--- src/rtl/uart_pkg.sv ---
// Shared UART definitions: received byte type, width constant and a saturating counter helper.
package uart_pkg;

  localparam int UART_DATA_BITS = 8;

  typedef logic [UART_DATA_BITS-1:0] uart_byte_t;

  function automatic logic [15:0] sat_inc16(input logic [15:0] val);
    return (val == 16'hFFFF) ? val : val + 16'd1;
  endfunction

endpackage

--- src/rtl/fifo_mem.sv ---
// Byte storage for the RX FIFO: simple dual-port, synchronous write, asynchronous (show-ahead) read.
module fifo_mem
  import uart_pkg::*;
#(
  parameter int DEPTH = 16,
  parameter int AW    = (DEPTH > 1) ? $clog2(DEPTH) : 1
) (
  input  logic          clk,
  input  logic          we_i,
  input  logic [AW-1:0] waddr_i,
  input  uart_byte_t    wdata_i,
  input  logic [AW-1:0] raddr_i,
  output uart_byte_t    rdata_o
);

  // Contents are never reset; occupancy tracking in the parent decides what is valid.
  uart_byte_t mem_q [DEPTH];

  always_ff @(posedge clk) begin
    if (we_i) begin
      mem_q[waddr_i] <= wdata_i;
    end
  end

  assign rdata_o = mem_q[raddr_i];

endmodule

--- src/rtl/uart_rx_fifo.sv ---
// UART receive FIFO: 1-cycle push-to-output latency, no bypass; incoming bytes cannot be stalled and are dropped when full.
// Sticky overflow flag; UART_RX_FIFO_STATS_EN adds a saturating drop_count.
module uart_rx_fifo
  import uart_pkg::*;
#(
  parameter int DEPTH = 16
) (
  input  logic                     clk,
  input  logic                     rst_n,
  input  uart_byte_t               in_data,
  input  logic                     in_valid,
  output uart_byte_t               out_data,
  output logic                     out_valid,
  input  logic                     out_ready,
  output logic [$clog2(DEPTH):0]   count,
  output logic                     overflow,
  input  logic                     overflow_clear
`ifdef UART_RX_FIFO_STATS_EN
  ,
  output logic [15:0]              drop_count
`endif
);

  localparam int AW = (DEPTH > 1) ? $clog2(DEPTH) : 1;
  localparam int CW = $clog2(DEPTH) + 1;
  localparam logic [CW-1:0] FULL_CNT = CW'(DEPTH);

  logic [AW-1:0] wptr_q, wptr_d;
  logic [AW-1:0] rptr_q, rptr_d;
  logic [CW-1:0] count_q, count_d;
  logic          overflow_q, overflow_d;
  logic          push, pop, drop;
  uart_byte_t    head;

  assign out_valid = (count_q != '0);
  assign pop       = out_valid && out_ready;
  // A pop in the same cycle frees the slot, so a full FIFO still accepts the write.
  assign push      = in_valid && ((count_q != FULL_CNT) || pop);
  assign drop      = in_valid && !push;

  always_comb begin
    wptr_d     = push ? wptr_q + 1'b1 : wptr_q;
    rptr_d     = pop  ? rptr_q + 1'b1 : rptr_q;
    count_d    = count_q;
    overflow_d = overflow_q;
    case ({push, pop})
      2'b10:   count_d = count_q + 1'b1;
      2'b01:   count_d = count_q - 1'b1;
      default: count_d = count_q;
    endcase
    if (drop) begin
      overflow_d = 1'b1;
    end else if (overflow_clear) begin
      overflow_d = 1'b0;
    end
  end

  always_ff @(posedge clk) begin
    if (!rst_n) begin
      wptr_q     <= '0;
      rptr_q     <= '0;
      count_q    <= '0;
      overflow_q <= 1'b0;
    end else begin
      wptr_q     <= wptr_d;
      rptr_q     <= rptr_d;
      count_q    <= count_d;
      overflow_q <= overflow_d;
    end
  end

`ifdef UART_RX_FIFO_STATS_EN
  logic [15:0] drop_cnt_q, drop_cnt_d;

  // A drop coinciding with a clear restarts the count at one rather than losing the event.
  always_comb begin
    drop_cnt_d = drop_cnt_q;
    if (overflow_clear) begin
      drop_cnt_d = drop ? 16'd1 : 16'd0;
    end else if (drop) begin
      drop_cnt_d = sat_inc16(drop_cnt_q);
    end
  end

  always_ff @(posedge clk) begin
    if (!rst_n) begin
      drop_cnt_q <= '0;
    end else begin
      drop_cnt_q <= drop_cnt_d;
    end
  end

  assign drop_count = drop_cnt_q;
`endif

  fifo_mem #(
    .DEPTH (DEPTH),
    .AW    (AW)
  ) u_mem (
    .clk     (clk),
    .we_i    (push && rst_n),
    .waddr_i (wptr_q),
    .wdata_i (in_data),
    .raddr_i (rptr_q),
    .rdata_o (head)
  );

  assign out_data = head;
  assign count    = count_q;
  assign overflow = overflow_q;

endmodule

--- config.mk ---
export PLATFORM = ihp-sg13g2
export DESIGN_NAME = uart_rx_fifo
export DESIGN_NICKNAME = d
export VERILOG_FILES = /design/src/rtl/uart_pkg.sv /design/src/rtl/fifo_mem.sv /design/src/rtl/uart_rx_fifo.sv
export SDC_FILE = /design/constraint.sdc
export NUM_CORES = 1
export LEC_CHECK = 0
export CAP_MARGIN = 10
export CORE_ASPECT_RATIO = 0.9
export CORE_MARGIN = 25
export CORE_UTILIZATION = 51
export CTS_CLUSTER_SIZE = 5
export DETAILED_ROUTE_END_ITERATION = 10
export DONT_BUFFER_PORTS = 1
export GPL_TIMING_DRIVEN = 0
export PLACE_DENSITY_LB_ADDON = 0.08
export SETUP_SLACK_MARGIN = 0.05
export SKIP_LAST_GASP = 1
export SYNTH_ARGS = -nofsm -noshare
export SYNTH_HDL_FRONTEND = slang
export SYNTH_SLANG_ARGS = --single-unit
--- constraint.sdc ---
create_clock -name clk -period 2.5 [get_ports clk]
set_clock_uncertainty 0.15 [all_clocks]
set_input_delay 0.25 -clock clk [delete_from_list [all_inputs] [get_ports clk]]
set_output_delay 0.25 -clock clk [all_outputs]
set_load 0.02 [all_outputs]
* Word-level counts from Yosys, hierarchy flattened
Memories as Yosys holds them, arrays and structs flattened. A register that Yosys moved wholly into a read port is not among the register bits.
Cells that the tools add are included.
** Operators by class
- Add/sub/neg operators :: 4
- Eq/ne operators :: 3
- Multiplexer cells :: 7
- Reduce and logical (&&, ||, !) cells :: 9
** Operators by type and width (count)
- $pmux 5 s2 :: 1
- $add 4x1->4 const B :: 2
- $mux 4 :: 2
- $add 5x1->5 const B :: 1
- $ne 5x5->1 const B :: 1
- $reduce_bool 5->1 :: 1
- $sub 5x1->5 const B :: 1
- $logic_and 1x1->1 :: 4
- $mux 1 :: 4
- $reduce_bool 2->1 :: 2
- $eq 2x1->1 const B :: 1
- $eq 2x2->1 const B :: 1
- $logic_not 1->1 :: 1
- $logic_or 1x1->1 :: 1
** Word-level totals
- Bits in registers :: 14
- Bits in writable memories :: 128
- Input port bits :: 13
- Output and inout bits :: 15
- Logic and storage cells :: 28
- Memories :: 1
** Memories
- u_mem.mem_q :: depth 16, bits a word 8, read ports 1, clocked after Yosys merged registers in 1, write ports 1, RTL line fifo_mem.sv:17 : uart_byte_t mem_q [DEPTH];

* Longest topological paths before layout
Gate-level depths: netlist of the first run.
- Depth after elaboration :: 7
- Depth in mapped cells :: 7
- Depth with buffers taken out :: 4

* By module
Synthesis of the first run repeated with hierarchy kept, for this count alone.
** Unflattened totals
- Cell total of the unflattened synthesis :: 484
- Area total of the unflattened synthesis :: 12444.3 um^2
** Modules (own cells, without submodules)
- fifo_mem :: instances 1, cells an instance 386, area each 10922.1 um^2, seq. area each 6270.6 um^2
- uart_rx_fifo :: instances 1, cells an instance 98, area each 1522.2 um^2, seq. area each 685.8 um^2

* Worst setup path before layout of the first run
Ideal clock, no wire load.
- Kind :: reg-to-output
- Start point :: register with a tool-made name
- End point :: output out_data[2]
- Arrival time :: 1016 ps
- Required time :: 2100 ps
- Slack :: 1084 ps
- Stages on the path, launching flop included :: 6
- Buffers on the path :: 2
- Cells stage by stage :: dfrbpq_1 > buf_1 > buf_2 > mux4_1 > a22oi_1 > nand2_1
** RTL lines
- end: declaration :: RTL line uart_rx_fifo.sv:12 : output uart_byte_t out_data,

==> qor.txt, run 1 <==
=================================================================================
Routed wire per std cell ...........................................      31.7 µm
Max cap viols ......................................................            0
Final antenna diode count ..........................................            0
Width of the die ...................................................       218 µm
List of cells traversed by the critical path ....................... buf_1 > buf_1 > buf_1 > mux4_1 > a22oi_1 > nand2_1
Overall routing resource usage .....................................        7.40%
Yosys cell types ...................................................           36
Post-Syn Area ......................................................    12900 µm²
Crit start category ................................................    flip-flop
Number of warnings printed during yosys synthesis ..................            1
Wire length of the first global-routing pass .......................     35400 µm
Crit Path Max Fanout ...............................................            8
Cell area power density ............................................   437 nW/µm²
Area of the core ...................................................    24700 µm²
Remaining antenna violation count after routing ....................            0
Buffer type at the clock tree root ................................. sg13g2_buf_8
Max-slew violation count ...........................................            0
Worst-margin pin slew ..............................................       563 ps
Number of fill cells in the layout .................................         1106
Final number of setup-violating endpoints ..........................            0
Result of the run .................................................. complete, but fails checks
Via density ........................................................         5.84
Final critical-path share of the clock period ......................        91.6%
Tap cells ..........................................................            0
Die Outline Area ...................................................    43800 µm²
Post-synth top area cell ........................................... sg13g2_dfrbpq_1
Cell at the slowest stage of the critical path ..................... sg13g2_buf_1
Multi-input logic area .............................................     4850 µm²
TritonCTS clock tree ...............................................         done
Total Neg Setup Slack ..............................................         0 ps
Peak clock frequency supported by timing ...........................    0.437 GHz
Avg Synthesized Cell Area ..........................................     25.8 µm²
Detailed-routing wirelength on Metal2 ..............................     13200 µm
Cell row count .....................................................           39
Total I/O pin count ................................................           28
Kind of cell adding the most delay to the critical path ............ buffers and inverters
Final weighted congestion in routability-driven placement ..........        0.488
Number of global-route vias before repair ..........................         4682
Fraction of synthesized cell area taken by the top area cell type ..        55.2%
Global route total overflow ........................................            0
Final layout net count .............................................          742
Drt pass-1 iters ...................................................            4
Share of synthesized area occupied by flip-flops and latches .......        55.2%
Crit path kind ..................................................... flip-flop to output pin
Number of clock sinks ..............................................          146
DRC ................................................................            0
Initial cell density of the core ...................................        52.4%
Unrepaired setup endpoints after global routing ....................        false
Violated checks .................................................... max-fanout violations
Delay of the slowest cell on the worst path ........................       370 ps
CP Buf/Inv Count ...................................................            3
Data arrival time of the worst path ................................      1890 ps
Flip-flop cell with the highest count after synthesis .............. sg13g2_dfrbpq_1
Reg2reg start ...................................................... count[0]$_SDFFE_PN0P_
Flops & latches, synth .............................................          146
Max-fanout violation count .........................................            1
Post-route minimum period ..........................................      2290 ps
Level count of the clock H-tree ....................................            5
Via count ..........................................................         4325
Register area ......................................................     7150 µm²
Final HPWL DP ......................................................     16300 µm
Count of buffers added by post-CTS timing repair for setup .........            0
IO buf count .......................................................            0
Clock slew seen by the registers of the worst setup and hold paths .        20 ps
Number of buffers inserted during clock tree synthesis .............           49
Worst-case hold slack ..............................................      78.8 ps
Clock latency reported for the late side of the worst-skew pair ....       370 ps
Hold Startpoint ....................................................    out_ready
Initial antenna violation count ....................................            0
Maximum resistive drop on vdd ......................................     18500 µV
Final number of hold-violating endpoints ...........................            0
Total length of routed Metal3 wires ................................      9980 µm
Share of layout cells above drive strength 1 .......................        13.2%
Gate count after technology mapping ................................          501
Required time worst endpoint .......................................      2100 ps
Drt first-iter violations ..........................................          240
Die boundary height ................................................       201 µm
Sort of element at the end of the critical path ....................   output pin
Classification of the worst-slack hold path ........................ input pin to flip-flop
Leak Pwr ...........................................................       675 nW
Slack of the worst reg-to-reg path .................................       670 ps
Top cells by area, synth ........................................... sg13g2_dfrbpq_1 (55%), sg13g2_mux2_1 (19%), sg13g2_mux4_1 (9.4%), sg13g2_buf_8 (2.9%), sg13g2_buf_4 (1.7%)
Maximum number of pins on one net before global-route repair .......           17
Area added between synthesis and finish ............................        22.9%
Max clock buf depth ................................................            3
Critical Path Most Common Cell ..................................... sg13g2_buf_1
Metal4 Wirelength ..................................................       274 µm
DRT Wirelength .....................................................     23500 µm
Worst slew margin relative to its limit ............................        77.5%
=================================================================================
[report_power, final]
| part | internal, W | switching (W) |
|---|---|---|
| Sequential | 0.00343 | 0.0000770 |
| Clock | 0.00191 | 0.000823 |
| Combinational | 0.000382 | 0.000322 |
| Total | 0.00573 | 0.00122 |
[registers in the layout (all words and copies together), names as in the netlist, named ones only]
name         cells
rptr_q           4
count            5
overflow         1
wptr_q           4
u_mem.mem_q    128
[metrics by stage]
step / total power [W] / std cells / instance area, µm² / utilization [%] / setup WS (ps)
finish: 0.00695 / 741 / 15900 / 64.5 / 210
global route: 0.00717 / 741 / 15900 / 64.5 / 80.0
CTS: 0.00699 / 741 / 15900 / 64.4 / 101
detailed placement: 0.00423 / 667 / 14200 / 57.3 / 411
global placement: 0.00420 / 646 / 14000 / 56.7 / 790
floorplan: 0.00407 / 646 / 14000 / - / 1080
[layout by cell type, fill, tap and decap left out, types with 4 or more instances in the layout]
cell	netlist	routed
sg13g2_dfrbpq_1	146	146
sg13g2_tiehi	1	146
sg13g2_mux2_1	133	133
sg13g2_buf_8	16	49
sg13g2_mux4_1	32	32
sg13g2_buf_1	9	28
sg13g2_inv_1	7	21
sg13g2_a22oi_1	18	18
sg13g2_buf_16	1	17
sg13g2_nand2_1	17	17
sg13g2_buf_4	15	15
sg13g2_nor2_1	14	14
sg13g2_buf_2	9	11
sg13g2_dlygate4sd3_1	0	11
sg13g2_nor2b_1	10	10
sg13g2_o21ai_1	10	10
sg13g2_dlygate4sd2_1	8	8
sg13g2_nand4_1	7	7
sg13g2_and2_1	6	6
sg13g2_nand3_1	6	6
sg13g2_a21oi_1	5	5
sg13g2_nand2b_1	4	4
sg13g2_xnor2_1	4	4
sg13g2_and3_1	4	4
[worst paths after layout]
path	endpoint	cells after the start
worst max register to register	u_mem.mem_q[12][4]$_DFFE_PP_	9
worst min register to register	u_mem.mem_q[1][5]$_DFFE_PP_	1
worst min-delay path	count[4]$_SDFFE_PN0P_	5
worst max-delay path	out_data[1]	6
[worst min-delay path, cell delays in order]
cell,delay (ps)
sg13g2_buf_8,60
sg13g2_nor2b_1,50
sg13g2_nand4_1,60
sg13g2_mux2_1,100
sg13g2_nor2_1,30
[kinds of logic after synthesis]
kind of cell	count (synthesis)	share of synthesized area [%]
mux	165	28.1
flops	146	55.2
simple gates	85	6.15
buf+inv	65	7.27
compound gates	35	2.78
xor+xnor	4	0.448
other cells	1	0.0560
[timing repair]
item / in CTS / in global routing
hold buffers: 11 / 0
endpoints found under the setup margin: 3 / 1
hold endpoints to repair: 51 / 0
gates resized for setup: 1 / 1
[cells in the mapped netlist, types with 5 or more instances]
cell type             instances
sg13g2_inv_1                  7
sg13g2_buf_1                  9
sg13g2_o21ai_1               10
sg13g2_a21oi_1                5
sg13g2_a22oi_1               18
sg13g2_dlygate4sd2_1          8
sg13g2_nand2_1               17
sg13g2_nand4_1                7
sg13g2_buf_2                  9
sg13g2_nand3_1                6
sg13g2_buf_8                 16
sg13g2_buf_4                 15
sg13g2_and2_1                 6
sg13g2_nor2b_1               10
sg13g2_dfrbpq_1             146
sg13g2_mux2_1               133
sg13g2_mux4_1                32
sg13g2_nor2_1                14
[area by class of cell]
cell class | instances | share of cell area [%]
buffer | 58 | 5.68
inverter | 7 | 0.239
clock inverter | 14 | 0.479
multi-input combinational | 289 | 30.5
tie | 146 | 6.66
sequential | 146 | 44.9
timing repair buffer | 32 | 2.11
clock buffer | 49 | 9.45
[per-layer routing]
metal	GRT usage, %	share of wire (%)	vias up
Metal1	-	-	2296
Metal2	19.0	56	1976
Metal3	11.5	43	53
Metal4	0.0308	1.2	0
Metal5	0	0	-
No activity file was read; power rests on OpenSTA's default activity.
==> inputs of run 2 (changes only) <==
CTS_CLUSTER_SIZE = 8   (was 5)
GPL_TIMING_DRIVEN = unset   (was 0)
SETUP_SLACK_MARGIN = 0.3   (was 0.05)
==> run 2 against run 1 <==
  * The flow still finishes with violations (max-fanout violations)
  * Total power decreased by 0.98%
  * Global-route usage is 0.50 points lower
  * Utilization fell by 2.9 points
  * Flip-flop and latch count did not move
==> qor.txt, run 2 (synthesis gave the netlist of run 1 again) <==
=================================================================================
Count of buffers added by post-CTS timing repair for setup .........            0
Clock slew seen by the registers of the worst setup and hold paths .        20 ps
Clock latency reported for the late side of the worst-skew pair ....       370 ps
Maximum number of pins on one net before global-route repair .......           17
Sort of element at the end of the critical path ....................   output pin
Via density ........................................................         5.93
Wire length of the first global-routing pass .......................     33100 µm
Total Neg Setup Slack ..............................................         0 ps
TritonCTS clock tree ...............................................         done
Routed wire per std cell ...........................................      31.6 µm
Area after detailed placement ......................................    13300 µm²
Slack of the worst reg-to-reg path .................................       600 ps
Final number of setup-violating endpoints ..........................            0
Delay of the slowest cell on the worst path ........................       390 ps
Max-fanout violation count .........................................            1
Initial antenna violation count ....................................            0
Classification of the worst-slack hold path ........................ input pin to flip-flop
Commonest cells after routing, fill and taps aside ................. sg13g2_dfrbpq_1 (146), sg13g2_tiehi (146), sg13g2_mux2_1 (133), sg13g2_buf_1 (37), sg13g2_buf_8 (33)
Number of global-route vias before repair ..........................         4476
Maximum resistive drop on vdd ......................................      6020 µV
Multi-input logic area .............................................     4850 µm²
Final critical-path share of the clock period ......................        83.8%
Number of clock sinks ..............................................          146
Max clock buf depth ................................................            3
Metal4 Wirelength ..................................................        89 µm
Final weighted congestion in routability-driven placement ..........        0.473
CP Buf/Inv Count ...................................................            1
DRC ................................................................            0
Number of buffers inserted during clock tree synthesis .............           49
Total I/O pin count ................................................           28
Post-route minimum period ..........................................      2090 ps
Max cap viols ......................................................            0
Unrepaired setup endpoints after global routing ....................        false
Crit start category ................................................    flip-flop
Violated checks .................................................... max-fanout violations
Buffer type at the clock tree root ................................. sg13g2_buf_8
Tap cells ..........................................................            0
Global route total overflow ........................................            0
Share of layout cells above drive strength 1 .......................        8.37%
Largest register by flop count .....................................  u_mem.mem_q
Number of flip-flops under the largest register name ...............          128
Cell area power density ............................................   453 nW/µm²
Detailed-routing wirelength on Metal2 ..............................     11600 µm
Final standard cell utilization of the core ........................        61.6%
Leak Pwr ...........................................................       699 nW
Required time worst endpoint .......................................      2100 ps
Drt first-iter violations ..........................................          177
List of cells traversed by the critical path ....................... buf_1 > mux4_1 > a22oi_1 > nand2_1
DRT Wirelength .....................................................     22300 µm
Crit Path Max Fanout ...............................................            8
Remaining antenna violation count after routing ....................            0
Level count of the clock H-tree ....................................            5
Register area ......................................................     7150 µm²
Die boundary height ................................................       201 µm
Data arrival time of the worst path ................................      1690 ps
Area added between synthesis and finish ............................        17.4%
Result of the run .................................................. complete, but fails checks
Final antenna diode count ..........................................            0
Max-slew violation count ...........................................            0
Final number of hold-violating endpoints ...........................            0
Area of the core ...................................................    24700 µm²
Cell at the slowest stage of the critical path ..................... sg13g2_dfrbpq_1
Via count ..........................................................         4182
Count of placed standard cells including taps ......................          613
IO buf count .......................................................            0
Overall routing resource usage .....................................        6.90%
Width of the die ...................................................       218 µm
Final layout net count .............................................          706
Initial cell density of the core ...................................        52.4%
Fin cells ..........................................................          705
Peak clock frequency supported by timing ...........................    0.477 GHz
Worst-margin pin slew ..............................................       771 ps
Fin area ...........................................................    15200 µm²
Cell row count .....................................................           39
Worst slew margin relative to its limit ............................        69.2%
Total length of routed Metal3 wires ................................     10600 µm
Number of fill cells in the layout .................................         1167
Crit path kind ..................................................... flip-flop to output pin
Kind of cell adding the most delay to the critical path ............   flip-flops
Die Outline Area ...................................................    43800 µm²
Final HPWL DP ......................................................     14700 µm
Drt pass-1 iters ...................................................            4
=================================================================================
[run 2: cell types whose count changed in the layout (fill, tap and decap cells not counted)]
cell and delta:
sg13g2_dlygate4sd2_1 -8, sg13g2_buf_2 -8, sg13g2_buf_16 -1, sg13g2_buf_8 -16
sg13g2_buf_4 -14, sg13g2_buf_1 +9, sg13g2_dlygate4sd3_1 +2
[run 2: path summary, 6_finish.rpt]
check | startpoint | end | cells past startpoint
worst min register to register | u_mem.mem_q[2][3]$_DFFE_PP_ | u_mem.mem_q[2][3]$_DFFE_PP_ | 1
worst max register to register | count[2]$_SDFFE_PN0P_ | overflow$_SDFFE_PN0P_ | 6
worst min-delay path | in_valid | count[0]$_SDFFE_PN0P_ | 3
worst max-delay path | flip-flop | out_data[0] | 4
[run 2: repair_timing]
action | in CTS | in global routing
setup endpoints to repair | 0 | 1
gates resized for setup | 0 | 1
hold endpoints to repair | 145 | 0
hold buffers | 13 | 0
[run 2: layout make-up]
type	instances	share of cell area, %
clock inverters	14	0.501
flip-flops and latches	146	47.1
inverters	7	0.251
tie cells	146	6.97
multi-input cells	289	31.9
repair buffers	54	3.44
clock buffers	49	9.90
[run 2: routing by layer]
layer	vias to the layer above	track usage [%]	share of wire (%)
Metal3	33	11.8	47
Metal1	2211	-	-
Metal4	0	0	0.40
Metal2	1938	16.3	52
Metal5	-	0	0
[run 2: per-stage QoR]
stage                     hold WS, ps  total power, W  setup slack [ps]
after detailed placement          159         0.00413               745
after floorplan                   138         0.00407              1080
after global routing             15.3         0.00708               309
after global placement            158         0.00411               768
final                            26.1         0.00688               405
after CTS                        2.19         0.00690               354
[run 2: tightest hold or removal path: stages]
cell and delay, ps:
sg13g2_xnor2_1 60, sg13g2_a21oi_1 80, sg13g2_mux2_1 100
[run 2: power breakdown]
part	total [W]	switching (W)	internal (W)
Combinational	0.000622	0.000294	0.000328
Sequential	0.00352	0.0000862	0.00343
Clock	0.00274	0.000827	0.00191
Total	0.00688	0.00121	0.00568
==> inputs of run 3 (changes only) <==
clock period = 1.7 ns   (was 2.5 ns; I/O delays follow)
==> run 3 against run 2 <==
  * The run still ends with max-fanout violations unresolved
  * Worst setup slack got worse by 360 ps
  * Global-route usage barely moved
  * Total power rose by 51%
  * Critical endpoint is now out_data[2]
==> qor.txt, run 3 (synthesis gave the netlist of run 1 again) <==
=================================================================================
Peak clock frequency supported by timing ...........................    0.605 GHz
Via density ........................................................         5.75
Initial antenna violation count ....................................            0
Number of clock sinks ..............................................          146
Final weighted congestion in routability-driven placement ..........        0.475
Buffer type at the clock tree root ................................. sg13g2_buf_8
Drt pass-1 iters ...................................................            4
Crit start category ................................................    flip-flop
Reg2reg start ...................................................... wptr_q[1]$_SDFFE_PN0P_
Via count ..........................................................         4356
Max-fanout violation count .........................................            1
Post-route minimum period ..........................................      1650 ps
Die Outline Area ...................................................    43800 µm²
Register area ......................................................     7160 µm²
Final number of setup-violating endpoints ..........................            0
Number of buffers inserted during clock tree synthesis .............           49
Final standard cell utilization of the core ........................        65.3%
Commonest cells after routing, fill and taps aside ................. sg13g2_tiehi (146), sg13g2_dfrbpq_1 (143), sg13g2_mux2_1 (133), sg13g2_buf_8 (50), sg13g2_buf_1 (45)
Slack of the worst reg-to-reg path .................................       310 ps
TritonCTS clock tree ...............................................         done
Level count of the clock H-tree ....................................            5
Worst-margin pin slew ..............................................       237 ps
Width of the die ...................................................       218 µm
Die boundary height ................................................       201 µm
Data arrival time of the worst path ................................      1330 ps
Cell row count .....................................................           39
IO buf count .......................................................            0
Total chip power ...................................................     0.0104 W
Area of the core ...................................................    24700 µm²
Number of global-route vias before repair ..........................         4604
Global route total overflow ........................................            0
Crit Path Max Fanout ...............................................            8
Final antenna diode count ..........................................            0
DRT Wirelength .....................................................     22000 µm
Area added between synthesis and finish ............................        24.6%
Clock latency reported for the late side of the worst-skew pair ....       370 ps
Sort of element at the end of the critical path ....................   output pin
Tap cells ..........................................................            0
Unrepaired setup endpoints after global routing ....................         true
Classification of the worst-slack hold path ........................ input pin to flip-flop
Largest register by flop count .....................................  u_mem.mem_q
Drt first-iter violations ..........................................          178
Worst-case hold slack ..............................................      82.8 ps
Violated checks .................................................... max-fanout violations
Reg-to-reg critical path endpoint .................................. u_mem.mem_q[2][5]$_DFFE_PP_
Pre-CTS worst setup slack ..........................................      41.2 ps
Max clock buf depth ................................................            3
Final HPWL DP ......................................................     15000 µm
Remaining antenna violation count after routing ....................            0
Result of the run .................................................. complete, but fails checks
Number of cells on the worst reg-to-reg path .......................            7
Crit path kind ..................................................... flip-flop to output pin
Leak Pwr ...........................................................       667 nW
Worst setup margin .................................................      47.9 ps
Cell area power density ............................................   644 nW/µm²
Final critical-path share of the clock period ......................        97.2%
Maximum resistive drop on vdd ......................................      7880 µV
Wire length of the first global-routing pass .......................     33400 µm
Final layout net count .............................................          759
Routed wire per std cell ...........................................      29.1 µm
Final number of hold-violating endpoints ...........................            0
Clock slew seen by the registers of the worst setup and hold paths .        30 ps
Total I/O pin count ................................................           28
Maximum number of pins on one net before global-route repair .......           17
Required time worst endpoint .......................................      1380 ps
Worst slew margin relative to its limit ............................        90.6%
Share of layout cells above drive strength 1 .......................        16.2%
Overall routing resource usage .....................................        6.86%
Number of flip-flops under the largest register name ...............          128
Multi-input logic area .............................................     4900 µm²
Initial cell density of the core ...................................        52.4%
Number of fill cells in the layout .................................         1099
DRC ................................................................            0
Max-slew violation count ...........................................            0
Max cap viols ......................................................            0
Critical path capture point ........................................  out_data[2]
Leading cell type in the layout, fill and taps excluded ............ sg13g2_tiehi
=================================================================================
run 3: worst min path at each step:
stage	start	to	slack (ps)	depth (start not counted)
floorplan	rptr_q[3]$_SDFFE_PN0P_	flip-flop	140	2
global placement	in_valid	overflow$_SDFFE_PN0P_	140	2
detailed placement	in_valid	overflow$_SDFFE_PN0P_	150	2
CTS	out_ready	wptr_q[3]$_SDFFE_PN0P_	5	4
global route	out_ready	wptr_q[3]$_SDFFE_PN0P_	130	5
finish	out_ready	wptr_q[3]$_SDFFE_PN0P_	80	5
run 3: layout make-up:
| cell class | count | area share [%] |
|---|---|---|
| Sequential cell | 146 | 44.4 |
| Timing Repair Buffer | 107 | 8.64 |
| Clock inverter | 14 | 0.472 |
| Tie cell | 146 | 6.57 |
| Clock buffer | 49 | 9.32 |
| Inverter | 7 | 0.236 |
| Multi-Input combinational cell | 289 | 30.4 |
run 3: metal layers:
layer   global-route usage [%]  routed length [µm]  vias up  part of all wire (%)
Metal2                    16.8               11700     1972                    53
Metal5                       0                  12        -                 0.054
Metal3                    11.3               10000       55                    46
Metal1                       -                   -     2326                     -
Metal4                       0                 257        3                   1.2
run 3: worst max-delay path, cell delays in order (launching register included):
cell	delay, ps
sg13g2_dfrbpq_2	250
sg13g2_buf_16	120
sg13g2_buf_8	90
sg13g2_mux4_1	220
sg13g2_a22oi_1	120
sg13g2_nand2_2	80
sg13g2_buf_8	90
run 3: per-stage QoR:
stage / instance area, µm² / instances / setup TNS [ps]
floorplan: 14000 / 646 / 0
global placement: 13500 / 636 / 0
global route: 16100 / 758 / -115
detailed placement: 13500 / 636 / 0
finish: 16100 / 758 / 0
CTS: 15700 / 731 / -2.60
run 3: where the power goes:
group	internal (W)	switching [W]	total, W
logic	0.000701	0.000513	0.00121
registers	0.00505	0.000108	0.00516
clock network	0.00281	0.00120	0.00401
run 3: what timing repair did:
| action | CTS | global route |
|---|---|---|
| hold endpoints to repair | 144 | 0 |
| setup endpoints to repair | 123 | 74 |
| gates resized for setup | 42 | 27 |
| hold buffers | 12 | 0 |
| pin swaps | 16 | 9 |
| setup buffers | 20 | 11 |
| cloned | 0 | 0 |
